Note: the PDK is modified. The flow below ran on IHP SG13G2 with a modified .lib file, in which the cells' delays, pin capacitances and power were randomly rescaled. The results are therefore not those of the original IHP SG13G2. The other PDK files (.lef, .gds, wire RC) are unchanged.

<file path="config.mk">
export PLATFORM = ihp-sg13g2
export DESIGN_NAME = cacheline_adaptor
export DESIGN_NICKNAME = d
export VERILOG_FILES = /design/src/rtl/cacheline_adaptor.sv
export SDC_FILE = /design/constraint.sdc
export NUM_CORES = 2
export LEC_CHECK = 0
export BUFFER_PORTS_ARGS = -buffer_cell sg13g2_buf_1
export CORE_UTILIZATION = 50
export DETAILED_ROUTE_END_ITERATION = 10
export LIB_FILES = /design/modified/sg13g2_stdcell_typ_1p20V_25C.lib
export PLACE_DENSITY = 0.77
export SLEW_MARGIN = 20
export SYNTH_ARGS = -nofsm -noshare
export SYNTH_HDL_FRONTEND = slang
export SYNTH_SLANG_ARGS = --single-unit
</file>
<file path="constraint.sdc">
create_clock -name clk -period 27.4 [get_ports clk]
set_input_delay 2.74 -clock clk [delete_from_list [all_inputs] [get_ports clk]]
set_output_delay 2.74 -clock clk [all_outputs]
set_load 0.02 [all_outputs]
</file>
<file path="src/rtl/cacheline_adaptor.sv">
// Bridges the cache's 256-bit line port to a narrow burst-memory bus.
// A line read or write becomes 256/BEAT_W ascending beats, then one pmem_resp pulse.
module cacheline_adaptor #(
    parameter int BEAT_W = 64
) (
    input  logic              clk,
    input  logic              rst,
    input  logic              pmem_read,
    input  logic              pmem_write,
    input  logic [31:0]       pmem_address,
    input  logic [255:0]      pmem_wdata,
    output logic [255:0]      pmem_rdata,
    output logic              pmem_resp,
    output logic [31:0]       bmem_address,
    output logic              bmem_read,
    output logic              bmem_write,
    output logic [BEAT_W-1:0] bmem_wdata,
    input  logic [BEAT_W-1:0] bmem_rdata,
    input  logic              bmem_resp
);
    localparam int BEATS = 256 / BEAT_W;
    localparam int CW    = $clog2(BEATS);

    typedef enum logic [1:0] {IDLE, READ, WRITE, DONE} state_t;

    state_t                         r_state, w_next;
    logic [CW-1:0]                  r_cnt;
    logic [26:0]                    r_line_addr;
    logic [BEATS-1:0][BEAT_W-1:0]   r_wline, r_abuf, r_rdata, w_asm;
    logic                           w_last;
    logic                           w_unused;

    assign w_last   = (r_cnt == CW'(BEATS - 1));
    assign w_unused = ^pmem_address[4:0];

    always_ff @(posedge clk or posedge rst) begin
        if (rst) r_state <= IDLE;
        else     r_state <= w_next;
    end

    always_comb begin
        w_next = r_state;
        case (r_state)
            IDLE: begin
                if (pmem_write)     w_next = WRITE;
                else if (pmem_read) w_next = READ;
            end
            READ:    if (bmem_resp && w_last) w_next = DONE;
            WRITE:   if (bmem_resp && w_last) w_next = DONE;
            DONE:    w_next = IDLE;
            default: w_next = IDLE;
        endcase
    end

    // Current beat merged into the assembly buffer; also the committed line on the last beat.
    always_comb begin
        w_asm        = r_abuf;
        w_asm[r_cnt] = bmem_rdata;
    end

    always_ff @(posedge clk or posedge rst) begin
        if (rst) begin
            r_cnt       <= '0;
            r_line_addr <= '0;
            r_wline     <= '0;
            r_abuf      <= '0;
            r_rdata     <= '0;
        end else begin
            case (r_state)
                IDLE: begin
                    if (pmem_write || pmem_read) begin
                        r_line_addr <= pmem_address[31:5];
                        r_cnt       <= '0;
                    end
                    if (pmem_write) r_wline <= pmem_wdata;
                end
                READ: begin
                    if (bmem_resp) begin
                        r_abuf <= w_asm;
                        r_cnt  <= r_cnt + 1'b1;
                        if (w_last) r_rdata <= w_asm;
                    end
                end
                WRITE: begin
                    if (bmem_resp) r_cnt <= r_cnt + 1'b1;
                end
                default: ;
            endcase
        end
    end

    assign pmem_rdata   = r_rdata;
    assign pmem_resp    = (r_state == DONE);
    assign bmem_read    = (r_state == READ);
    assign bmem_write   = (r_state == WRITE);
    assign bmem_address = {r_line_addr, 5'b0};
    assign bmem_wdata   = r_wline[r_cnt];
endmodule
</file>
<file path="ihp-sg13g2_excerpts/config.mk">
# Some lines of ihp-sg13g2/config.mk
# The design's config.mk overrides what is set with ?=.
export DONT_USE_CELLS += \
sg13g2_lgcp_1 \
sg13g2_sighold \
sg13g2_slgcp_1 \
sg13g2_dfrbp_2
export MIN_ROUTING_LAYER    ?= Metal2
export MAX_ROUTING_LAYER    ?= Metal5
</file>
<file path="ihp-sg13g2_excerpts/tech.lef">
# Some lines of ihp-sg13g2/lef/sg13g2_tech.lef
LAYER Metal2
  TYPE ROUTING ;
  DIRECTION VERTICAL ;
  PITCH 0.48 ;
  WIDTH 0.20 ;
END Metal2
LAYER Metal3
  TYPE ROUTING ;
  DIRECTION HORIZONTAL ;
  PITCH 0.42 ;
  WIDTH 0.20 ;
END Metal3
LAYER Metal4
  TYPE ROUTING ;
  DIRECTION VERTICAL ;
  PITCH 0.48 ;
  WIDTH 0.20 ;
END Metal4
LAYER Metal5
  TYPE ROUTING ;
  DIRECTION HORIZONTAL ;
  PITCH 0.42 ;
  WIDTH 0.20 ;
END Metal5
# Some lines of ihp-sg13g2/lef/sg13g2_stdcell.lef
SITE CoreSite
  CLASS CORE ;
  SIZE 0.48 BY 3.78 ;
END CoreSite
</file>
<file path="ihp-sg13g2_excerpts/setRC.tcl">
# Some lines of ihp-sg13g2/setRC.tcl
# kohm/um and pF/um, for estimates until the routed wires are extracted.
set_layer_rc -layer Metal2 -resistance 2.53519E-03 -capacitance 1.69121E-04
set_layer_rc -layer Metal3 -resistance 1.54329E-03 -capacitance 1.82832E-04
set_layer_rc -layer Metal4 -resistance 6.31424E-04 -capacitance 1.66454E-04
set_layer_rc -layer Metal5 -resistance 6.84051E-04 -capacitance 8.57431E-05
set_wire_rc -signal -resistance 2.07259E-03 -capacitance 1.73072E-04
set_wire_rc -clock -resistance 2.48603E-03 -capacitance 1.44812E-04
</file>
<file path="ihp-sg13g2_excerpts/modified/cells.lib">
/* modified .lib (not the original values) */
/* Excerpt of the modified library that the flow read. It holds, for a selection of cell families,
   the type with the most total area after synthesis. Some cells of the worst setup path after
   synthesis are included. Delay tables are given for some arcs of that path, cut to the rows and
   columns near its slews and loads. Of an arc's conditions, only those that set its delay on the
   path are kept. The other tables are samples, cut to their first index points. Everything else is
   left out. */
/* /design/modified/sg13g2_stdcell_typ_1p20V_25C.lib (modified) */
library (sg13g2_stdcell_typ_1p20V_25C) {
  delay_model : table_lookup;
  capacitive_load_unit (1,pf);
  leakage_power_unit : "1pW";
  time_unit : "1ns";
  voltage_unit : "1V";
  nom_voltage : 1.2;
  power_lut_template (POWER_7x7ds1) {
    variable_1 : input_transition_time;
    variable_2 : total_output_net_capacitance;
  }
  lu_table_template (TIMING_DELAY_7x7ds1) {
    variable_1 : input_net_transition;
    variable_2 : total_output_net_capacitance;
  }
  power_lut_template (passive_POWER_7x1ds1) {
    variable_1 : input_transition_time;
  }
  cell (sg13g2_a21oi_1) {
    area : 9.072;
    cell_leakage_power : 95.0159;
    pin (Y) {
      direction : "output";
      function : "!((A1*A2)+B1)";
      timing () {
        related_pin : "A1";
        timing_sense : negative_unate;
        timing_type : combinational;
        cell_rise (TIMING_DELAY_7x7ds1) {
          index_1 ("0.0186, 0.0966, 0.174");
          index_2 ("0.001, 0.0234, 0.039");
          values ( \
            "0.0530085, 0.201934, 0.303672", \
            "0.082092, 0.238613, 0.340829", \
            "0.0980124, 0.269451, 0.372968" \
          );
        }
      }
    }
    pin (A1) {
      direction : "input";
      capacitance : 0.00277281;
    }
    pin (A2) {
      direction : "input";
      capacitance : 0.00280553;
    }
    pin (B1) {
      direction : "input";
      capacitance : 0.00264803;
    }
  }
  cell (sg13g2_and2_1) {
    area : 9.072;
    cell_leakage_power : 115.592;
    pin (X) {
      direction : "output";
      function : "(A*B)";
      timing () {
        related_pin : "A";
        timing_sense : positive_unate;
        timing_type : combinational;
        cell_rise (TIMING_DELAY_7x7ds1) {
          index_1 ("0.0186, 0.0966, 0.174");
          index_2 ("0.001, 0.0234");
          values ( \
            "0.0583418, 0.118872", \
            "0.0866687, 0.148056", \
            "0.105258, 0.167372" \
          );
        }
      }
    }
    pin (A) {
      direction : "input";
      capacitance : 0.00221203;
    }
    pin (B) {
      direction : "input";
      capacitance : 0.00220642;
    }
  }
  cell (sg13g2_buf_16) {
    area : 45.36;
    cell_leakage_power : 1011.33;
    pin (X) {
      direction : "output";
      function : "A";
      internal_power () {
        related_pin : "A";
        rise_power (POWER_7x7ds1) {
          index_1 ("0.0186, 0.0966");
          index_2 ("0.001, 0.3744");
          values ( \
            "0.0791073, 0.0880333", \
            "0.0778634, 0.0840588" \
          );
        }
      }
    }
    pin (A) {
      direction : "input";
      capacitance : 0.0211419;
    }
  }
  cell (sg13g2_buf_8) {
    area : 23.5872;
    pin (X) {
      direction : "output";
      function : "A";
      timing () {
        related_pin : "A";
        timing_sense : positive_unate;
        timing_type : combinational;
        cell_rise (TIMING_DELAY_7x7ds1) {
          index_1 ("0.0186, 0.0966, 0.174");
          index_2 ("0.001, 0.1872, 0.312");
          values ( \
            "0.0731902, 0.168611, 0.226077", \
            "0.122719, 0.21968, 0.276951", \
            "0.154942, 0.254475, 0.311623" \
          );
        }
      }
    }
    pin (A) {
      direction : "input";
      capacitance : 0.0106216;
    }
  }
  cell (sg13g2_dfrbpq_1) {
    area : 48.9888;
    cell_leakage_power : 234.837;
    pin (Q) {
      direction : "output";
      function : "IQ";
      timing () {
        related_pin : "CLK";
        timing_sense : non_unate;
        timing_type : rising_edge;
        cell_rise (TIMING_DELAY_7x7ds1) {
          index_1 ("0.0186, 0.0966");
          index_2 ("0.001, 0.0234, 0.039");
          values ( \
            "0.179759, 0.254789, 0.304603", \
            "0.222965, 0.298657, 0.348604" \
          );
        }
      }
    }
    pin (CLK) {
      direction : "input";
      capacitance : 0.00290816;
      internal_power () {
        rise_power (passive_POWER_7x1ds1) {
          index_1 ("0.0186, 0.0966, 0.174");
          values ( \
            "0.00916884, 0.00884821, 0.00887013" \
          );
        }
      }
    }
    pin (D) {
      direction : "input";
      capacitance : 0.0014906;
    }
    pin (RESET_B) {
      direction : "input";
      capacitance : 0.00534099;
    }
    ff (IQ,IQN) {
      clear : "RESET_B'";
      clocked_on : "CLK";
      next_state : "D";
    }
  }
  cell (sg13g2_inv_1) {
    area : 5.4432;
    cell_leakage_power : 62.3732;
    pin (Y) {
      direction : "output";
      function : "!(A)";
      timing () {
        related_pin : "A";
        timing_sense : negative_unate;
        timing_type : combinational;
        cell_rise (TIMING_DELAY_7x7ds1) {
          index_1 ("0.0186, 0.0966");
          index_2 ("0.001, 0.0234, 0.039");
          values ( \
            "0.0271454, 0.112064, 0.169141", \
            "0.0525801, 0.16814, 0.227491" \
          );
        }
      }
    }
    pin (A) {
      direction : "input";
      capacitance : 0.00326889;
    }
  }
  cell (sg13g2_mux2_1) {
    area : 18.144;
    cell_leakage_power : 162.584;
    pin (X) {
      direction : "output";
      function : "(!S*A0)+(S*A1)";
      timing () {
        related_pin : "S";
        timing_sense : negative_unate;
        timing_type : combinational;
        when : "(A0 * !A1)";
        cell_fall (TIMING_DELAY_7x7ds1) {
          index_1 ("0.0186, 0.0966");
          index_2 ("0.001, 0.0234");
          values ( \
            "0.121974, 0.180122", \
            "0.151353, 0.209437" \
          );
        }
      }
      internal_power () {
        related_pin : "S";
        rise_power (POWER_7x7ds1) {
          index_1 ("0.0186, 0.0966");
          index_2 ("0.001, 0.0234");
          values ( \
            "0.00707988, 0.00737675", \
            "0.00700864, 0.00729045" \
          );
        }
      }
    }
    pin (A0) {
      direction : "input";
      capacitance : 0.00286397;
    }
    pin (A1) {
      direction : "input";
      capacitance : 0.00297115;
    }
    pin (S) {
      direction : "input";
      capacitance : 0.00520182;
    }
  }
  cell (sg13g2_nand3b_1) {
    area : 12.7008;
    pin (Y) {
      direction : "output";
      function : "!(!A_N*B*C)";
      timing () {
        related_pin : "C";
        timing_sense : negative_unate;
        timing_type : combinational;
        cell_fall (TIMING_DELAY_7x7ds1) {
          index_1 ("0.0186, 0.0966");
          index_2 ("0.001, 0.0234");
          values ( \
            "0.0674629, 0.219868", \
            "0.0954483, 0.254185" \
          );
        }
      }
    }
    pin (A_N) {
      direction : "input";
      capacitance : 0.0019114;
    }
    pin (B) {
      direction : "input";
      capacitance : 0.00255686;
    }
    pin (C) {
      direction : "input";
      capacitance : 0.00257126;
    }
  }
  cell (sg13g2_nand4_1) {
    area : 10.8864;
    cell_leakage_power : 73.2574;
    pin (Y) {
      direction : "output";
      function : "!(A*B*C*D)";
    }
    pin (A) {
      direction : "input";
      capacitance : 0.00246909;
    }
    pin (B) {
      direction : "input";
      capacitance : 0.00258889;
    }
    pin (C) {
      direction : "input";
      capacitance : 0.002605;
    }
    pin (D) {
      direction : "input";
      capacitance : 0.00257943;
    }
  }
  cell (sg13g2_nor3_2) {
    area : 16.3296;
    cell_leakage_power : 87.2837;
    pin (Y) {
      direction : "output";
      function : "!(A+B+C)";
      timing () {
        related_pin : "C";
        timing_sense : negative_unate;
        timing_type : combinational;
        cell_rise (TIMING_DELAY_7x7ds1) {
          index_1 ("0.0186, 0.0966");
          index_2 ("0.001, 0.0468");
          values ( \
            "0.0638911, 0.349866", \
            "0.0959478, 0.390318" \
          );
        }
      }
    }
    pin (A) {
      direction : "input";
      capacitance : 0.00489574;
    }
    pin (B) {
      direction : "input";
      capacitance : 0.00488903;
    }
    pin (C) {
      direction : "input";
      capacitance : 0.00473607;
    }
  }
  cell (sg13g2_o21ai_1) {
    area : 9.072;
    cell_leakage_power : 75.984;
    pin (Y) {
      direction : "output";
      function : "!((A1+A2)*B1)";
      timing () {
        related_pin : "A1";
        timing_sense : negative_unate;
        timing_type : combinational;
        cell_rise (TIMING_DELAY_7x7ds1) {
          index_1 ("0.0186, 0.0966, 0.174");
          index_2 ("0.001, 0.0234");
          values ( \
            "0.0942465, 0.315314", \
            "0.134441, 0.361005", \
            "0.160576, 0.400109" \
          );
        }
      }
    }
    pin (A1) {
      direction : "input";
      capacitance : 0.00380985;
    }
    pin (A2) {
      direction : "input";
      capacitance : 0.00377488;
    }
    pin (B1) {
      direction : "input";
      capacitance : 0.00362688;
    }
  }
  cell (sg13g2_or2_1) {
    area : 9.072;
    cell_leakage_power : 74.6817;
    pin (X) {
      direction : "output";
      function : "(A+B)";
      timing () {
        related_pin : "A";
        timing_sense : positive_unate;
        timing_type : combinational;
        cell_rise (TIMING_DELAY_7x7ds1) {
          index_1 ("0.0186, 0.0966");
          index_2 ("0.001, 0.0234");
          values ( \
            "0.079477, 0.172501", \
            "0.131878, 0.225639" \
          );
        }
      }
    }
    pin (A) {
      direction : "input";
      capacitance : 0.00308594;
    }
    pin (B) {
      direction : "input";
      capacitance : 0.0028714;
    }
  }
  cell (sg13g2_tielo) {
    area : 7.2576;
    cell_leakage_power : 32.9734;
    pin (L_LO) {
      direction : "output";
      function : "0";
    }
  }
  cell (sg13g2_xor2_1) {
    area : 14.5152;
    cell_leakage_power : 131.22;
    pin (X) {
      direction : "output";
      function : "(A^B)";
      timing () {
        related_pin : "A";
        timing_sense : non_unate;
        timing_type : combinational;
        cell_rise (TIMING_DELAY_7x7ds1) {
          index_1 ("0.0186, 0.0966, 0.174");
          index_2 ("0.001, 0.0234, 0.039");
          values ( \
            "0.0880893, 0.286, 0.421549", \
            "0.131009, 0.33565, 0.471641", \
            "0.157275, 0.377445, 0.514574" \
          );
        }
      }
    }
    pin (A) {
      direction : "input";
      capacitance : 0.00505584;
    }
    pin (B) {
      direction : "input";
      capacitance : 0.00451934;
    }
  }
}
</file>
The following results are with the modified .lib, not the original.
Word-level counts from Yosys, hierarchy flattened --
Index checks and enable logic that the tools add are counted.
Cells by class: magnitude comparators 2, eq/ne operators 8, add/sub/neg operators 1, multiplexer cells 12, reductions and logical operators 12
Operators with widths (count):
- 256-bit bitwise mux | 1
- 64-bit binary-select mux with 2-bit select | 1
- 64-bit demux with 2-bit select | 1
- 64-bit 2-to-1 mux | 2
- 2-bit 2-to-1 mux | 5
- 2-bit AND reduction | 4
- 2-bit equality test (second input constant) | 3
- 2-bit case mux with 3 select lines | 1
- 3-bit AND reduction | 2
- 2-bit by 1-bit != test with 1-bit output (second input constant) | 2
- 2-bit case mux with 2 select lines | 1
- 2-bit by 3-bit less-than comparator with 1-bit output (second input constant) | 1
- 3-bit != test (second input constant) | 1
- 2-bit by 1-bit adder with 2-bit output (second input constant) | 1
- 2-bit by 1-bit equality test with 1-bit output (second input constant) | 1
- 2-bit by 1-bit greater-or-equal comparator with 1-bit output (second input constant) | 1
- 1-bit logical AND | 2
- 2-bit zero test | 1
- 2-bit != test (second input constant) | 1
- 2-bit nonzero test | 1
- 2-bit OR reduction | 1
- 1-bit logical OR | 1
Word-level totals: input port bits 357, register bits 799, output and inout bits 355, word-level logic and storage cells 50

Logic depth before layout (Yosys ltp) --
depth after elaboration 5, mapped depth 8, depth with buffers taken out 3

Least setup slack after synthesis --
Ideal clock, no wire load.
path type input port to flip-flop, start point input bmem_resp, end point register r_rdata (netlist bit pmem_rdata[0]), required time 27.261 ns, arrival time 3.767 ns, path slack 23.494 ns, stages on the path 8, setup time 0.139 ns, path buffers 5, path through buf_8 -> nand3b_1 -> buf_4 -> nor3_2 -> buf_8 -> buf_16 -> buf_16 -> mux2_1
On the way: word-level cells in the longest chain between the ends 1
RTL lines:
- start, declared | RTL line 19 | input logic bmem_resp
- 3-bit AND reduction (no line)
- end signal, assigned | RTL line 81 | if (w_last) r_rdata <= w_asm;
- end, declared | RTL line 29 | logic [BEATS-1:0][BEAT_W-1:0] r_wline, r_abuf, r_rdata, w_asm;
Every way passes these cells. A chain may end at the register's enable or synchronous reset.

Use of the excerpt's cells after synthesis --
Cells by type:
- dfrbpq_1 | count 735, area of all instances 36006.8 um^2
- mux2_1 | count 732, area of all instances 13281.4 um^2
- buf_16 | count 32, area of all instances 1451.5 um^2
- buf_8 | count 46, area of all instances 1085.0 um^2
- nor3_2 | count 4, area of all instances 65.3 um^2
- nand4_1 | count 2, area of all instances 21.8 um^2
- a21oi_1 | count 2, area of all instances 18.1 um^2
- and2_1 | count 2, area of all instances 18.1 um^2
- inv_1 | count 3, area of all instances 16.3 um^2
- xor2_1 | count 1, area of all instances 14.5 um^2
- nand3b_1 | count 1, area of all instances 12.7 um^2
- o21ai_1 | count 1, area of all instances 9.1 um^2
- or2_1 | count 1, area of all instances 9.1 um^2
- tielo | count 1, area of all instances 7.3 um^2
- types not in the excerpt (12) | count 106, area of all instances 2837.7 um^2
- all cells | count 1669, area of all instances 54854.7 um^2

Cell delays on the worst setup path before layout --
Ideal clock, no wire load.
Start of the path: path type input port to flip-flop, arrival at the input port 2.7400 ns
Arc by arc:
- buf_8 | timing arc A to X, edge in and out rise to rise, slew at the input 0.0000 ns, fanout 6, load 0.0162 pF, arc delay 0.0692 ns, arrival at the output 2.8092 ns
- nand3b_1 | timing arc C to Y, edge in and out rise to fall, slew at the input 0.0273 ns, fanout 1, load 0.0044 pF, arc delay 0.0938 ns, arrival at the output 2.9030 ns
- buf_4 | timing arc A to X, edge in and out fall to fall, slew at the input 0.0727 ns, fanout 4, load 0.0184 pF, arc delay 0.1318 ns, arrival at the output 3.0347 ns
- nor3_2 | timing arc C to Y, edge in and out fall to rise, slew at the input 0.0403 ns, fanout 1, load 0.0108 pF, arc delay 0.1345 ns, arrival at the output 3.1692 ns
- buf_8 | timing arc A to X, edge in and out rise to rise, slew at the input 0.1459 ns, fanout 4, load 0.0860 pF, arc delay 0.1882 ns, arrival at the output 3.3574 ns
- buf_16 | timing arc A to X, edge in and out rise to rise, slew at the input 0.0781 ns, fanout 8, load 0.1720 pF, arc delay 0.1558 ns, arrival at the output 3.5133 ns
- buf_16 | timing arc A to X, edge in and out rise to rise, slew at the input 0.0758 ns, fanout 10, load 0.0525 pF, arc delay 0.1230 ns, arrival at the output 3.6363 ns
- mux2_1 | timing arc S to X, edge in and out rise to fall, slew at the input 0.0386 ns, fanout 1, load 0.0015 pF, arc delay 0.1308 ns, arrival at the output 3.7671 ns
End of the path: arrival time 3.7671 ns, required time 27.2610 ns, path slack 23.4940 ns

The following results are with the modified .lib, not the original.
==> impl_metrics.py <==
metrics = {
    "outcome": {
        "status": "complete, but fails checks",
        "violations": "max-fanout violations",
    },
    "clocking": {
        "post_cts_resized": 0,
        "postCtsSetupRepairBufs": 0,
        "path_clk_slew_ns": 0.03,
        "cts_buffer_depth": 3,
        "tritoncts": "done",
        "cts-root-buf": "buf_16",
        "cts_max_level": 4,
        "clkSinkCount": 735,
        "tritoncts.num_buffers": 109,
        "cts_hold_repair.buffers": 0,
        "insertion_delay_ns": 0.53,
    },
    "setup_path": {
        "cp_max_fo": 8,
        "startpoint_type": "input port",
        "crit_path_end_kind": "asynchronous set/reset pin",
        "cp.arrival_ns": 5.99,
        "r2r_setup_slack_ns": 23.48,
        "cp.required_ns": 27.67,
        "crit_type": "input port to asynchronous set/reset pin",
    },
    "synth": {
        "avgSynthCellArea_um2": 32.87,
        "synth_seq_cells": 735,
        "syn_area_um2": 54850,
        "synth_seq_area_share": 0.6564,
        "ys_types": 26,
        "netlist_instances": 1669,
        "yosysWarnings": 1,
    },
    "power_and_ir_drop": {
        "vdd_drop_max_uv": 809.1,
        "comb_power_share": 0.177,
        "leakage_nw": 1928,
        "p_clk_frac": 0.299,
        "pwr_density_cell_nw_per_um2": 51.24,
        "design_power_total_mw": 3.283,
        "p_switching_mw": 0.7577,
        "internal_power_mw": 2.523,
        "pwr-share-seq": 0.523,
        "swShare": 0.2308,
    },
    "final_layout": {
        "syn_to_final_growth_pct": 16.81,
        "stdcell_count": 2627,
        "diodes": 0,
        "nNetsFinal": 2981,
        "drive_gt1_frac": 0.04606,
    },
    "detailed_routing": {
        "dr.pass1.iters": 4,
        "wl_per_cell_um": 41.38,
        "vias": 16852,
        "drcViolationCount": 0,
        "drt-initial-drc-count": 666,
        "routed_wl_um": 108700,
        "antenna_left": 0,
        "viasPerCell": 6.415,
    },
    "placement": {
        "portBuffers": 701,
        "dp_hpwl_um": 87870,
        "dp.cells": 2513,
        "post-place-ws_ns": 21.14,
        "gp_congestion": 0.6601,
    },
    "sta": {
        "fmax_mhz": 174.8,
        "tns_ns": 0,
        "slew_headroom": 0.7628,
        "holdWs_ns": 0.3289,
        "period_minus_slack_ns": 5.722,
        "drv_fanout": 1,
        "hold_viol": 0,
        "finalWorstSetupSlack_ns": 21.68,
        "period_share": 0.2088,
        "rsz0062_at_grt": "false",
        "final.setup_skew_ns": 0.04723,
        "worst_slew_pin_slew_ns": 0.5948,
        "setup_viol": 0,
        "drv_slew": 0,
    },
    "global_route": {
        "grt_antenna_before_repair": 0,
        "grt_pass1_vias": 19171,
        "grt_max_degree": 17,
        "grt_overflow": 0,
        "grt.total_usage": 0.1021,
        "grt_pass1_wl_um": 157500,
    },
    "floorplan": {
        "dieHeight_um": 366.2,
        "tapCellCount": 0,
        "die-area_um2": 134100,
        "fp-row-count": 87,
        "pin_count": 712,
        "start_util": 0.5044,
        "die_x_um": 366.2,
        "core_um2": 108800,
    },
    "hold_path": {
        "hold_class": "flip-flop to flip-flop",
    },
    "flow_run": {
        "drv_cap": 0,
    },
}
## cells in the mapped netlist (all sizes together)
library cell,number,area share
a21oi,2,0.00033
a221oi,1,0.00026
a22oi,1,0.00020
and2,2,0.00033
buf,109,0.052
dfrbpq,735,0.66
inv,5,0.00056
mux2,732,0.24
mux4,64,0.044
nand2,1,0.00013
nand2b,1,0.00017
nand3,2,0.00033
nand3b,1,0.00023
nand4,2,0.00040
nor2,1,0.00020
nor2b,2,0.00033
nor3,4,0.0012
o21ai,1,0.00017
or2,1,0.00017
tielo,1,0.00013
xor2,1,0.00026
## final cells by class
class                           instances  area, um^2
Fill cell                            4837       44690
Clock buffer                          114        5135
Inverter                                5       30.84
Tie cell                                5       36.29
Timing Repair Buffer                  949        6887
Multi-Input combinational cell        819       15980
Sequential cell                       735       36010
## worst paths after layout
check                                from         endpoint  depth (start not counted)
max in group clk                 r_cnt[0]   bmem_wdata[11]                          5
worst min register to register  r_abuf[7]    pmem_rdata[7]                          1
worst min-delay path            r_abuf[7]    pmem_rdata[7]                          1
worst max register to register   r_cnt[0]  pmem_rdata[212]                         10
worst max-delay path                  rst  pmem_rdata[211]                         11
min in group asynchronous             rst     r_wline[250]                          2
## layer usage
layer / vias to the layer above / wire length (um) / track usage
Metal1: 8665 / - / -
Metal2: 8056 / 53790 / 0.2275
Metal3: 125 / 53650 / 0.1827
Metal4: 6 / 1099 / 0.0005017
Metal5: - / 162 / 0.0005125
## stage by stage
stage | util | instance area (um^2)
5_1_grt | 0.5891 | 64070
2_1_floorplan | - | 54880
3_3_place_gp | 0.5419 | 58940
6_report | 0.5891 | 64070
4_1_cts | 0.5891 | 64070
3_5_place_dp | 0.5419 | 58940
## cells in the final DEF, fill, tap and decap left out, drive strengths merged
master     n
nor2b      2
mux4      64
inv        5
nor3       4
tielo      5
nand2b     1
buf     1063
nand4      2
and2       2
nand3      2
nand3b     1
a21oi      2
dfrbpq   735
nand2      1
o21ai      1
xor2       1
or2        1
mux2     732
a22oi      1
nor2       1
a221oi     1
## sequential cells by signal (all words and copies together), names as in the netlist
name and cells:
r_cnt 2, r_state 2, r_line_addr 27, r_wline 256, pmem_rdata 256, r_abuf 192
## critical path: stages
cell and delay (ns):
buf_1 0.07, inv_1 0.16, buf_1 0.29, buf_1 0.33, buf_1 0.38, buf_1 0.30
buf_1 0.33, buf_1 0.33, buf_1 0.36, buf_1 0.35, buf_1 0.36
## kinds of logic after synthesis
group                  count (synthesis)  share of synthesized area
XOR/XNOR                               1                  0.0002646
AND/OR/NAND/NOR                       17                   0.003473
flip-flops                           735                     0.6564
other                                  1                  0.0001323
buffers and inverters                114                    0.05219
AO/OA/AOI/OAI                          5                  0.0009585
multiplexers                         796                     0.2866
## power groups by stage
stage	clock network [mW]	registers, mW	logic [mW]
after global placement	0	1.72	0.570
after global routing	1.02	1.74	0.621
after floorplan	0	1.79	0.392
after CTS	0.987	1.72	0.586
final	0.982	1.72	0.583
after detailed placement	0	1.73	0.581
No activity file was read; power rests on OpenSTA's default activity.
